[config.mk]
export PLATFORM = asap7
export DESIGN_NAME = alu_multicycle
export DESIGN_NICKNAME = d
export VERILOG_FILES = /design/src/rtl/alu_pkg.sv /design/src/rtl/alu_divider.sv /design/src/rtl/alu_multicycle.sv
export SDC_FILE = /design/constraint.sdc
export NUM_CORES = 1
export LEC_CHECK = 0
export BUFFER_PORTS_ARGS = -buffer_cell BUFx2_ASAP7_75t_R
export CORE_MARGIN = 1
export CORE_UTILIZATION = 51
export CORNER = TC
export DETAILED_ROUTE_END_ITERATION = 6
export PLACE_DENSITY = 0.71
export RECOVER_POWER = 50
export SLEW_MARGIN = 40
export SYNTH_ARGS = -nofsm -noshare
export SYNTH_HDL_FRONTEND = slang
export SYNTH_HIERARCHICAL = 1
export SYNTH_MINIMUM_KEEP_SIZE = 0
export SYNTH_SLANG_ARGS = --single-unit
[constraint.sdc]
# times in ps, capacitances in fF
create_clock -name clk -period 795 [get_ports clk]
set_clock_uncertainty 15 [all_clocks]
set_input_delay 159 -clock clk [delete_from_list [all_inputs] [get_ports clk]]
set_output_delay 159 -clock clk [all_outputs]
set_load 2 [all_outputs]
[src/rtl/alu_pkg.sv]
// alu_pkg: shared definitions for the multicycle ALU.
//   - Opcode constants ALU_ADD .. ALU_REM (4-bit alu_func encodings)
//   - FSM state type alu_state_t (IDLE, DIV)
//   - Bit positions of the flags inside the packed flag register
// No ports; imported by alu_multicycle and alu_divider.
package alu_pkg;

   localparam logic [3:0] ALU_ADD = 4'b0000;
   localparam logic [3:0] ALU_SUB = 4'b0001;
   localparam logic [3:0] ALU_AND = 4'b0010;
   localparam logic [3:0] ALU_OR  = 4'b0011;
   localparam logic [3:0] ALU_XOR = 4'b0100;
   localparam logic [3:0] ALU_SHL = 4'b0101;
   localparam logic [3:0] ALU_SHR = 4'b0110;
   localparam logic [3:0] ALU_NOT = 4'b0111;
   localparam logic [3:0] ALU_DIV = 4'b1000;
   localparam logic [3:0] ALU_REM = 4'b1001;

   typedef enum logic {
      IDLE = 1'b0,
      DIV  = 1'b1
   } alu_state_t;

   localparam int FLAG_C    = 0;
   localparam int FLAG_Z    = 1;
   localparam int FLAG_V    = 2;
   localparam int FLAG_S    = 3;
   localparam int NUM_FLAGS = 4;

endpackage

[src/rtl/alu_divider.sv]
// alu_divider: iterative unsigned restoring divider, one quotient bit per
// clock, MSB first. Only instantiated when ALU_DIV_EN is defined.
// Ports:
//   clk, reset            clock, asynchronous active-high reset
//   load                  capture dividend/divisor and start iterating
//   dividend, divisor     operands (divisor must be non-zero)
//   quotient, remainder   result of the step taken on the current clock;
//                         they are the final results while last is high
//   last                  high during the cycle whose edge performs the
//                         final (WIDTH-th) iteration
module alu_divider
   import alu_pkg::*;
#(
   parameter int WIDTH = 16
) (
   input  logic             clk,
   input  logic             reset,
   input  logic             load,
   input  logic [WIDTH-1:0] dividend,
   input  logic [WIDTH-1:0] divisor,
   output logic [WIDTH-1:0] quotient,
   output logic [WIDTH-1:0] remainder,
   output logic             last
);

   localparam int CW = $clog2(WIDTH);

   logic [WIDTH-1:0] rem_reg;
   logic [WIDTH-1:0] quo_reg;   // dividend bits shift out the top, quotient bits in the bottom
   logic [WIDTH-1:0] dvs_reg;
   logic [CW-1:0]    count_reg;
   logic             active_reg;

   logic [WIDTH:0]   trial;
   logic             fits;

   // One restoring step: shift the next dividend bit into the partial
   // remainder and subtract the divisor if it fits. The partial remainder
   // is always below the divisor, so the surviving value fits in WIDTH bits.
   always_comb begin
      trial     = {rem_reg, quo_reg[WIDTH-1]} - {1'b0, dvs_reg};
      fits      = ~trial[WIDTH];
      remainder = fits ? trial[WIDTH-1:0] : {rem_reg[WIDTH-2:0], quo_reg[WIDTH-1]};
      quotient  = {quo_reg[WIDTH-2:0], fits};
   end

   assign last = active_reg && (count_reg == CW'(WIDTH - 1));

   always_ff @(posedge clk or posedge reset) begin
      if (reset) begin
         rem_reg    <= '0;
         quo_reg    <= '0;
         dvs_reg    <= '0;
         count_reg  <= '0;
         active_reg <= 1'b0;
      end else if (load) begin
         rem_reg    <= '0;
         quo_reg    <= dividend;
         dvs_reg    <= divisor;
         count_reg  <= '0;
         active_reg <= 1'b1;
      end else if (active_reg) begin
         rem_reg   <= remainder;
         quo_reg   <= quotient;
         count_reg <= count_reg + CW'(1);
         if (last) begin
            active_reg <= 1'b0;
         end
      end
   end

endmodule

[src/rtl/alu_multicycle.sv]
// alu_multicycle: registered ALU with start/busy/done handshake.
// Logic, add/sub and shift ops finish one clock after start; DIV/REM use
// the iterative alu_divider and take WIDTH+1 clocks (divide-by-zero is
// resolved in one clock).
// Build option: define ALU_DIV_EN to compile in the divider and DIV state;
// without it opcodes 1000/1001 behave as unknown opcodes and busy stays 0.
// Ports:
//   clk, reset          clock, asynchronous active-high reset
//   start               issue request, accepted only while busy is low
//   cin                 carry/borrow in for ADD/SUB
//   alu_a, alu_b        operands (a: addend/subtrahend/divisor,
//                       b: dest/minuend/dividend)
//   alu_func            opcode
//   busy                divide in progress
//   done                one-cycle pulse, result and flags valid from here
//   alu_out             registered result, held until the next done
//   c, z, v, s          registered flags, updated only with done
module alu_multicycle
   import alu_pkg::*;
#(
   parameter int WIDTH = 16
) (
   input  logic             clk,
   input  logic             reset,
   input  logic             start,
   input  logic             cin,
   input  logic [WIDTH-1:0] alu_a,
   input  logic [WIDTH-1:0] alu_b,
   input  logic [3:0]       alu_func,
   output logic             busy,
   output logic             done,
   output logic [WIDTH-1:0] alu_out,
   output logic             c,
   output logic             z,
   output logic             v,
   output logic             s
);

   alu_state_t           state_reg;
   logic                 busy_reg;
   logic                 done_reg;
   logic [WIDTH-1:0]     out_reg;
   logic [NUM_FLAGS-1:0] flags_reg;

   logic [WIDTH:0]       sum_wide;
   logic [WIDTH:0]       diff_wide;
   logic [WIDTH-1:0]     op_res;
   logic                 op_c;
   logic                 op_v;
   logic [WIDTH-1:0]     wb_res;
   logic                 wb_c;
   logic                 wb_v;
   logic [NUM_FLAGS-1:0] wb_flags;

`ifdef ALU_DIV_EN
   logic                 rem_sel_reg;
   logic                 div_iter;
   logic                 div_load;
   logic [WIDTH-1:0]     div_quo;
   logic [WIDTH-1:0]     div_rem;
   logic                 div_last;

   // Only a non-zero divisor needs the iterative path.
   assign div_iter = ((alu_func == ALU_DIV) || (alu_func == ALU_REM)) && (alu_a != '0);
   assign div_load = (state_reg == IDLE) && start && div_iter;

   alu_divider #(
      .WIDTH (WIDTH)
   ) u_divider (
      .clk       (clk),
      .reset     (reset),
      .load      (div_load),
      .dividend  (alu_b),
      .divisor   (alu_a),
      .quotient  (div_quo),
      .remainder (div_rem),
      .last      (div_last)
   );
`endif

   // Single-cycle datapath, evaluated on the live inputs so the result is
   // captured on the same edge that accepts the request.
   always_comb begin
      sum_wide  = {1'b0, alu_b} + {1'b0, alu_a} + {{WIDTH{1'b0}}, cin};
      diff_wide = {1'b0, alu_b} - {1'b0, alu_a} - {{WIDTH{1'b0}}, cin};
      op_res    = '0;
      op_c      = 1'b0;
      op_v      = 1'b0;
      case (alu_func)
         ALU_ADD: begin
            op_res = sum_wide[WIDTH-1:0];
            op_c   = sum_wide[WIDTH];
            op_v   = (alu_a[WIDTH-1] == alu_b[WIDTH-1]) && (sum_wide[WIDTH-1] != alu_b[WIDTH-1]);
         end
         ALU_SUB: begin
            op_res = diff_wide[WIDTH-1:0];
            op_c   = diff_wide[WIDTH];   // wraps negative exactly when b < a+cin
            op_v   = (alu_a[WIDTH-1] != alu_b[WIDTH-1]) && (diff_wide[WIDTH-1] != alu_b[WIDTH-1]);
         end
         ALU_AND: op_res = alu_a & alu_b;
         ALU_OR:  op_res = alu_a | alu_b;
         ALU_XOR: op_res = alu_a ^ alu_b;
         ALU_SHL: begin
            op_res = {alu_b[WIDTH-2:0], 1'b0};
            op_c   = alu_b[WIDTH-1];
         end
         ALU_SHR: begin
            op_res = {1'b0, alu_b[WIDTH-1:1]};
            op_c   = alu_b[0];
         end
         ALU_NOT: op_res = ~alu_b;
`ifdef ALU_DIV_EN
         // Used only for a divide by zero; otherwise the divider result wins.
         ALU_DIV: begin
            op_res = '1;
            op_v   = 1'b1;
         end
         ALU_REM: begin
            op_res = alu_b;
            op_v   = 1'b1;
         end
`endif
         default: op_res = '0;
      endcase
   end

   // Result/flag writeback source: divider while dividing, else the
   // single-cycle datapath.
   always_comb begin
      wb_res = op_res;
      wb_c   = op_c;
      wb_v   = op_v;
`ifdef ALU_DIV_EN
      if (state_reg == DIV) begin
         wb_res = rem_sel_reg ? div_rem : div_quo;
         wb_c   = 1'b0;
         wb_v   = 1'b0;
      end
`endif
      wb_flags         = '0;
      wb_flags[FLAG_C] = wb_c;
      wb_flags[FLAG_Z] = (wb_res == '0);
      wb_flags[FLAG_V] = wb_v;
      wb_flags[FLAG_S] = wb_res[WIDTH-1];
   end

   always_ff @(posedge clk or posedge reset) begin
      if (reset) begin
         state_reg   <= IDLE;
         busy_reg    <= 1'b0;
         done_reg    <= 1'b0;
         out_reg     <= '0;
         flags_reg   <= '0;
`ifdef ALU_DIV_EN
         rem_sel_reg <= 1'b0;
`endif
      end else begin
         done_reg <= 1'b0;
         case (state_reg)
            IDLE: begin
               if (start) begin
`ifdef ALU_DIV_EN
                  if (div_iter) begin
                     state_reg   <= DIV;
                     busy_reg    <= 1'b1;
                     rem_sel_reg <= (alu_func == ALU_REM);
                  end else
`endif
                  begin
                     done_reg  <= 1'b1;
                     out_reg   <= wb_res;
                     flags_reg <= wb_flags;
                  end
               end
            end
`ifdef ALU_DIV_EN
            DIV: begin
               if (div_last) begin
                  state_reg <= IDLE;
                  busy_reg  <= 1'b0;
                  done_reg  <= 1'b1;
                  out_reg   <= wb_res;
                  flags_reg <= wb_flags;
               end
            end
`endif
            default: state_reg <= IDLE;
         endcase
      end
   end

   assign busy    = busy_reg;
   assign done    = done_reg;
   assign alu_out = out_reg;
   assign c       = flags_reg[FLAG_C];
   assign z       = flags_reg[FLAG_Z];
   assign v       = flags_reg[FLAG_V];
   assign s       = flags_reg[FLAG_S];

endmodule

==> results of run 1 <==
## cells by family (layout without fill, tap and decap cells)
logic type,after synthesis,in the layout,share of synthesized area (%)
other,2,21,0.148
AO/OA/AOI/OAI,171,171,35.2
flip-flops,20,20,12.8
AND/OR/NAND/NOR,141,141,22.2
adder cells (fa/ha/maj),20,20,5.03
XOR/XNOR,49,49,13.5
buffers and inverters,101,129,11.1
## area by class of cell
cell class / instances / area (sq um)
Sequential cell: 20 / 7.58
Fill cell: 615 / 49.3
Tap cell: 78 / 2.27
Clock inverter: 1 / 0.0729
Tie cell: 21 / 0.919
Inverter: 65 / 2.84
Timing Repair Buffer: 60 / 4.37
Multi-Input combinational cell: 381 / 44.9
Clock buffer: 3 / 0.306
## through the flow
stage / worst slack, ps / hold slack (ps) / instance area (sq um) / cells / util (%)
after floorplan: 206 / 52.1 / 59.9 / 523 / -
after global placement: 154 / 54.4 / 62.9 / 625 / 55.9
after detailed placement: 149 / 55.0 / 62.9 / 625 / 55.9
after CTS: 206 / 54.2 / 63.3 / 629 / 56.2
after global routing: 194 / 56.0 / 63.3 / 629 / 56.2
final: 204 / 53.3 / 63.3 / 629 / 56.2
## layer usage
layer  vias to the layer above  track usage [%]  wire length, um
M2                        2634             23.0              488
M5                           0             1.81               29
M4                          30             1.41              139
M6                           0                0                0
M3                         343             18.6              627
M7                           -                0                0
M1                        1863                -                -
## synthesized netlist by cell type, types with 3 or more instances
cell	instances
BUFx2	16
AO32x1	11
OA21x2	40
AO222x2	9
XNOR2x1	4
XOR2x2	20
NAND2x1	31
OAI21x1	4
NOR3x1	5
AND2x2	30
AO221x1	19
AOI221x1	6
BUFx8	4
OR4x1	9
XOR2x1	3
FAx1	4
AND4x1	6
AOI211x1	3
OA31x2	4
INVx1	65
AO22x1	11
OR2x2	14
BUFx6f	7
OR3x1	8
NOR2x1	11
MAJx3	4
MAJx2	12
OA211x2	9
AND3x1	19
AOI21x1	8
OR2x4	4
DFFASRHQNx1	20
XNOR2x2	22
AO21x1	40
BUFx3	8
## critical path, stage by stage
cell      delay (ps)
BUFx2             25
INVx1             20
FAx1              20
INVx1             19
FAx1              25
MAJx2             39
MAJx2             33
OR4x1             40
AO222x2           52
XNOR2x1           25
AOI221x1          21
AND5x1            46
AND4x1            31
AND3x1            25
AO32x2            27
## power by group through the flow
stage                     sequential (mW)  combinational (mW)  clock [mW]
after floorplan                    0.0301              0.0878           0
after detailed placement           0.0303               0.101           0
final                              0.0296               0.101      0.0167
after global placement             0.0303               0.100           0
after CTS                          0.0296               0.101      0.0166
after global routing               0.0298               0.106      0.0177
## worst min path at each step
stage / from / endpoint / slack (ps) / cells after the start
floorplan: alu_out[1]$_DFFE_PP0P_ / alu_out[1]$_DFFE_PP0P_ / 52 / 2
global route: alu_out[8]$_DFFE_PP0P_ / alu_out[8]$_DFFE_PP0P_ / 56 / 2
CTS: alu_out[1]$_DFFE_PP0P_ / alu_out[1]$_DFFE_PP0P_ / 54 / 2
detailed placement: alu_out[1]$_DFFE_PP0P_ / alu_out[1]$_DFFE_PP0P_ / 55 / 2
finish: alu_out[1]$_DFFE_PP0P_ / alu_out[1]$_DFFE_PP0P_ / 53 / 2
global placement: alu_out[4]$_DFFE_PP0P_ / alu_out[4]$_DFFE_PP0P_ / 54 / 2
==> results.md, run 1 <==
- Run status: finished clean
- DRT Pass-1 Iters: 4
- Crit path required time: between 800 and 900 ps
- Final worst path period need: between 500 and 600 ps
- Crit path from: alu_b[0]
- Worst Reg-to-Reg Cells: 2
- P&R area growth vs syn: 7.06%
- Cts bufs inserted: 3
- Pwr/cell area: between 2000 and 2500 nW/um^2
- Worst slew margin: 50.1%
- Final slew viol count: 0
- IO Count: a little over 60
- Arr. time, crit path: a little over 600 ps
- Iter 0 DRT Violations: 159
- R2R Setup Slk: roughly 650 ps
- Worst setup path end: flags_reg[1]$_DFFE_PP0P_
- Largest register FFs: 16
- Share of layout cells above drive strength 1: between 40% and 50%
- Leakage: about 46 nW
- Asr flop ratio synth: 100%
- Routed vias: 4870
- Placement Rows: 39
- Sw Ratio: 41.4%
- Routability Congestion: 0.573
- FMAX: 1690 MHz
- Cell variety after synth: 46
- Worst skew pair latency: roughly 52 ps
- CTS Root Buffer Type: BUFx4
- CTS Buffer Depth: 2
- Worst-path clk slew: between 20 and 25 ps
- CORE AREA: 113 sq um
- WL/cell: 2.04 um
- Initial Util: 52.5%
- Net count, final: 596
- Area leader, netlist: DFFASRHQNx1
- Die area: roughly 160 sq um
- Synth area leaders: DFFASRHQNx1 (13%), OA21x2 (6.9%), XNOR2x2 (6.0%), AO21x1 (5.9%), XOR2x2 (5.4%)
- Post-synthesis register bit count: 20
- Worst slew pin tran: around 160 ps
- Yosys top cell area share: 12.8%
- DRT antenna net count: 0
- Drt via density: 7.74
- First-pass GRT wire length: 2.04 mm
- DRC viols: 0
- Crit end category: flop
- Peak supply drop: between 1 and 1.5 mV
- Sink Count: 20
- Total congestion overflow: 0
- Syn. warnings: 32
- Largest net degree at the start of global routing: 23
- Clock power share: 11.3%
- Switching pwr: approximately 0.061 mW
- GRT Total Usage: slightly above 9%
- Die width: between 10 and 15 um
- Period utilization: approximately 74%
- Commonest non-fill, non-tap cell in the layout: INVx1
- N_diodes: 0
- Hold Buf Count CTS: 0
- Worst R2R Start: alu_out[3]$_DFFE_PP0P_
- Vias in the first global route: around 4300
- TNS Setup: 0 ps
- PortBufs: 60
- Main synth FF type: DFFASRHQNx1
- Die Y: 12.8 um
- Total of max-cap violations: 0
- Final hold violation count: 0
- Hold Path Class: flop to flop
- RSZ-0062 raised after global routing: false
- Internal power: between 0.08 and 0.09 mW
- WS Path Type: primary input to flop
- Cells after Synth: approximately 500
- Post-CTS Setup Bufs: 0
- Cts repair resizes: 0
- Total Power: around 0.15 mW
- FF-to-FF End: alu_out[3]$_DFFE_PP0P_
- Maximum fanout along the worst path: 7
- DPL Wire Length: 1.00 mm
- Average cell area after synthesis: 0.117 sq um
- Post-Syn Area: 59.1 sq um
- Sequential share of the synthesized area: between 10% and 20%
- Startpoint types: primary input
- H-Tree Depth: 1
- Final setup viols: 0
- Sequential Power Share: approximately 20%
- CTS tree: done
- Combinational fraction of design power: about two thirds
- Most frequent cells in the layout: INVx1 (65), BUFx2 (60), OA21x2 (40), AO21x1 (40), NAND2x1 (31)
- Drt total wl: 1.28 mm
Note: power is estimated with default switching activity, not from simulation.
==> inputs of run 2 (changes only) <==
--- a/config.mk
+++ b/config.mk
@@ -5,6 +5,7 @@
 export SDC_FILE = /design/constraint.sdc
 export NUM_CORES = 1
 export LEC_CHECK = 0
+export ABC_AREA = 1
 export BUFFER_PORTS_ARGS = -buffer_cell BUFx2_ASAP7_75t_R
 export CORE_MARGIN = 1
 export CORE_UTILIZATION = 51
==> constraint.sdc (replaced) <==
# times in ps, capacitances in fF
create_clock -name clk -period 610 [get_ports clk]
set_clock_uncertainty 15 [all_clocks]
set_input_delay 122 -clock clk [delete_from_list [all_inputs] [get_ports clk]]
set_output_delay 122 -clock clk [all_outputs]
set_load 2 [all_outputs]
==> run 2 against run 1 <==
Against the previous run: global-route usage increased by 0.50 points; sequential share of layout area decreased by 2.1 points; non-clock buffer count increased by 1; total power increased by 52%; clock power increased by 54%; sequential power increased by 23%; hold slack got worse by 11 ps; die area increased by 17%; critical path type unchanged; critical endpoint is now alu_out[15]$_DFFE_PP0P_; largest cell class unchanged; largest power group unchanged.
==> results.md, run 2 <==
- Run status: finished clean
- Final worst path period need: just under 500 ps
- CORE AREA: between 100 and 150 sq um
- Cells after Synth: between 600 and 700
- Sequential share of the synthesized area: a little over a tenth
- FMAX: 2030 MHz
- Asr flop ratio synth: 100%
- Syn. warnings: 32
- Combinational fraction of design power: between 70% and 80%
- Peak supply drop: 0.872 mV
- DRT antenna net count: 0
- Crit path required time: 630 ps
- Total congestion overflow: 0
- CTS Root Buffer Type: BUFx4
- Routed vias: about 5400
- First-pass GRT wire length: about 2.4 mm
- Hold Path Class: flop to flop
- Commonest non-fill, non-tap cell in the layout: INVx1
- Cts bufs inserted: 3
- Most common cell in the netlist: INVx1
- Average cell area after synthesis: 0.108 sq um
- Fin util: between 50% and 60%
- WS Path Type: primary input to flop
- Top cells by count, synth: INVx1 (99), NOR2x1 (85), NAND2x1 (83), OAI21x1 (53), AOI21x1 (41)
- Vias in the first global route: roughly 5000
- IO Count: 62
- Hold Buf Count CTS: 0
- Leakage: between 50 and 60 nW
- Worst skew pair latency: around 52 ps
- Die area: roughly 190 sq um
- Worst slew margin: 50.6%
- PortBufs: 60
- Sequential Power Share: between 15 and 20%
- Total of max-cap violations: 0
- Main synth FF type: DFFASRHQNx1
- Startpoint types: primary input
- Area leader, netlist: DFFASRHQNx1
- Final hold violation count: 0
- Largest register FFs: 16
- CTS tree: done
- Total Power: around 0.22 mW
- P&R area growth vs syn: 7.10%
- Die Y: about 14 um
- Post-Syn Area: around 70 sq um
- WL/cell: about 1.9 um
- Cell variety after synth: 42
- DPL Wire Length: around 1.3 mm
- Yosys top cell area share: between 10% and 20%
- Drt total wl: 1.52 mm
- Switching pwr: approximately 0.11 mW
- Final setup viols: 0
- Worst slew pin tran: ~160 ps
- Share of layout cells above drive strength 1: between 20% and 30%
- N_diodes: 0
- TNS Setup: 0 ps
- GRT Total Usage: between 9 and 10%
- Placement Rows: 43
- Net count, final: roughly 760
- Pwr/cell area: about 2900 nW/um^2
- Drt via density: 6.77
- Most frequent cells in the layout: INVx1 (99), NOR2x1 (85), NAND2x1 (83)
- Maximum fanout along the worst path: 5
- H-Tree Depth: 1
- DRT Pass-1 Iters: 4
- Cts repair resizes: 0
- Internal power: between 0.1 and 0.15 mW
- Final slew viol count: 0
- Post-CTS Setup Bufs: 0
- Arr. time, crit path: just over 500 ps
- Iter 0 DRT Violations: a little under 80
- Synth area leaders: DFFASRHQNx1 (11%), NOR2x1 (10%), NAND2x1 (10%), OAI21x1 (8.7%), XOR2x2 (7.0%)
- Post-synthesis register bit count: 20
- CTS Buffer Depth: 2
- R2R Setup Slk: ~470 ps
- Crit end category: flop
- Sink Count: 20
- Clock power share: between 10% and 20%
- Worst-path clk slew: about 21 ps
- DRC viols: 0
- RSZ-0062 raised after global routing: false
- Routability Congestion: ~0.6
- Sw Ratio: approximately 50%
- Period utilization: 80.7%
- Largest net degree at the start of global routing: 22
- Die width: between 10 and 15 um
- Initial Util: 52.2%
[run 2: cell types whose count changed in the layout (fill, tap and decap cells not counted), moves of 13 or more]
cell,change
NAND3x1,+18
NOR2x1,+74
OAI21x1,+49
AO221x1,-18
NOR2x2,+13
INVx1,+34
AOI21x1,+33
OR2x2,-14
NAND2x1,+52
OA21x2,-24
[run 2: kinds of logic after synthesis]
kind of cell	after synthesis	share of synthesized area (%)
fa+ha+maj	6	1.51
flops	20	10.6
simple gates	263	36.6
xor+xnor	50	11.4
compound gates	177	28.1
buf+inv	139	11.6
other cells	2	0.123
[run 2: power by group through the flow]
stage	sequential [mW]	clock, mW	combinational [mW]
final	0.0364	0.0257	0.162
after global routing	0.0368	0.0272	0.170
after CTS	0.0365	0.0259	0.162
after detailed placement	0.0373	0	0.162
after global placement	0.0373	0	0.160
after floorplan	0.0371	0	0.142
[run 2: metrics by stage]
stage	worst slack, ps	area (sq um)	cells	hold WS, ps
finish	118	76.3	798	42.2
global placement	70.3	75.9	794	42.1
floorplan	123	72.1	676	40.2
global route	95.9	76.3	798	43.0
detailed placement	64.8	75.9	794	43.1
CTS	118	76.3	798	42.6
[run 2: area by class of cell]
| class | instances | area [sq um] |
|---|---|---|
| Inverter | 110 | 5.06 |
| Fill cell | 782 | 60.3 |
| Sequential cell | 20 | 7.58 |
| Multi-Input combinational cell | 496 | 55.3 |
| Tap cell | 86 | 2.51 |
| Timing Repair Buffer | 61 | 4.46 |
| Tie cell | 21 | 0.919 |
| Clock buffer | 4 | 0.481 |
[run 2: routing by layer]
| metal | routed length (um) | global-route usage (%) | vias up |
|---|---|---|---|
| M1 | - | - | 2152 |
| M2 | 602 | 23.5 | 2943 |
| M3 | 748 | 20.2 | 280 |
| M4 | 141 | 1.48 | 27 |
| M5 | 30 | 1.70 | 0 |
| M6 | 0 | 0 | 0 |
| M7 | 0 | 0 | - |
[run 2: worst paths after layout]
| kind | startpoint | endpoint | cells after the start |
|---|---|---|---|
| min in group asynchronous | reset | alu_out[4]$_DFFE_PP0P_ | 2 |
| setup / recovery | alu_b[0] | alu_out[15]$_DFFE_PP0P_ | 18 |
| setup reg to reg | flags_reg[0]$_DFFE_PP0P_ | flags_reg[0]$_DFFE_PP0P_ | 3 |
| hold reg to reg | alu_out[14]$_DFFE_PP0P_ | alu_out[14]$_DFFE_PP0P_ | 1 |
| hold / removal | alu_out[14]$_DFFE_PP0P_ | alu_out[14]$_DFFE_PP0P_ | 1 |
| max in group asynchronous | reset | alu_out[14]$_DFFE_PP0P_ | 2 |
[run 2: critical path, cell delays in order]
cell and delay, ps:
BUFx2 23, INVx1 25, FAx1 27, INVx1 18, FAx1 31, INVx1 30, NAND2x1 23, OAI21x1 14
OAI21x1 31, AOI21x1 29, NOR2x2 21, NOR2x2 16, NAND2x2 14, NAND2x2 13, OAI21x1 18, NOR2x2 22
NOR2x1 13, AO21x2 19
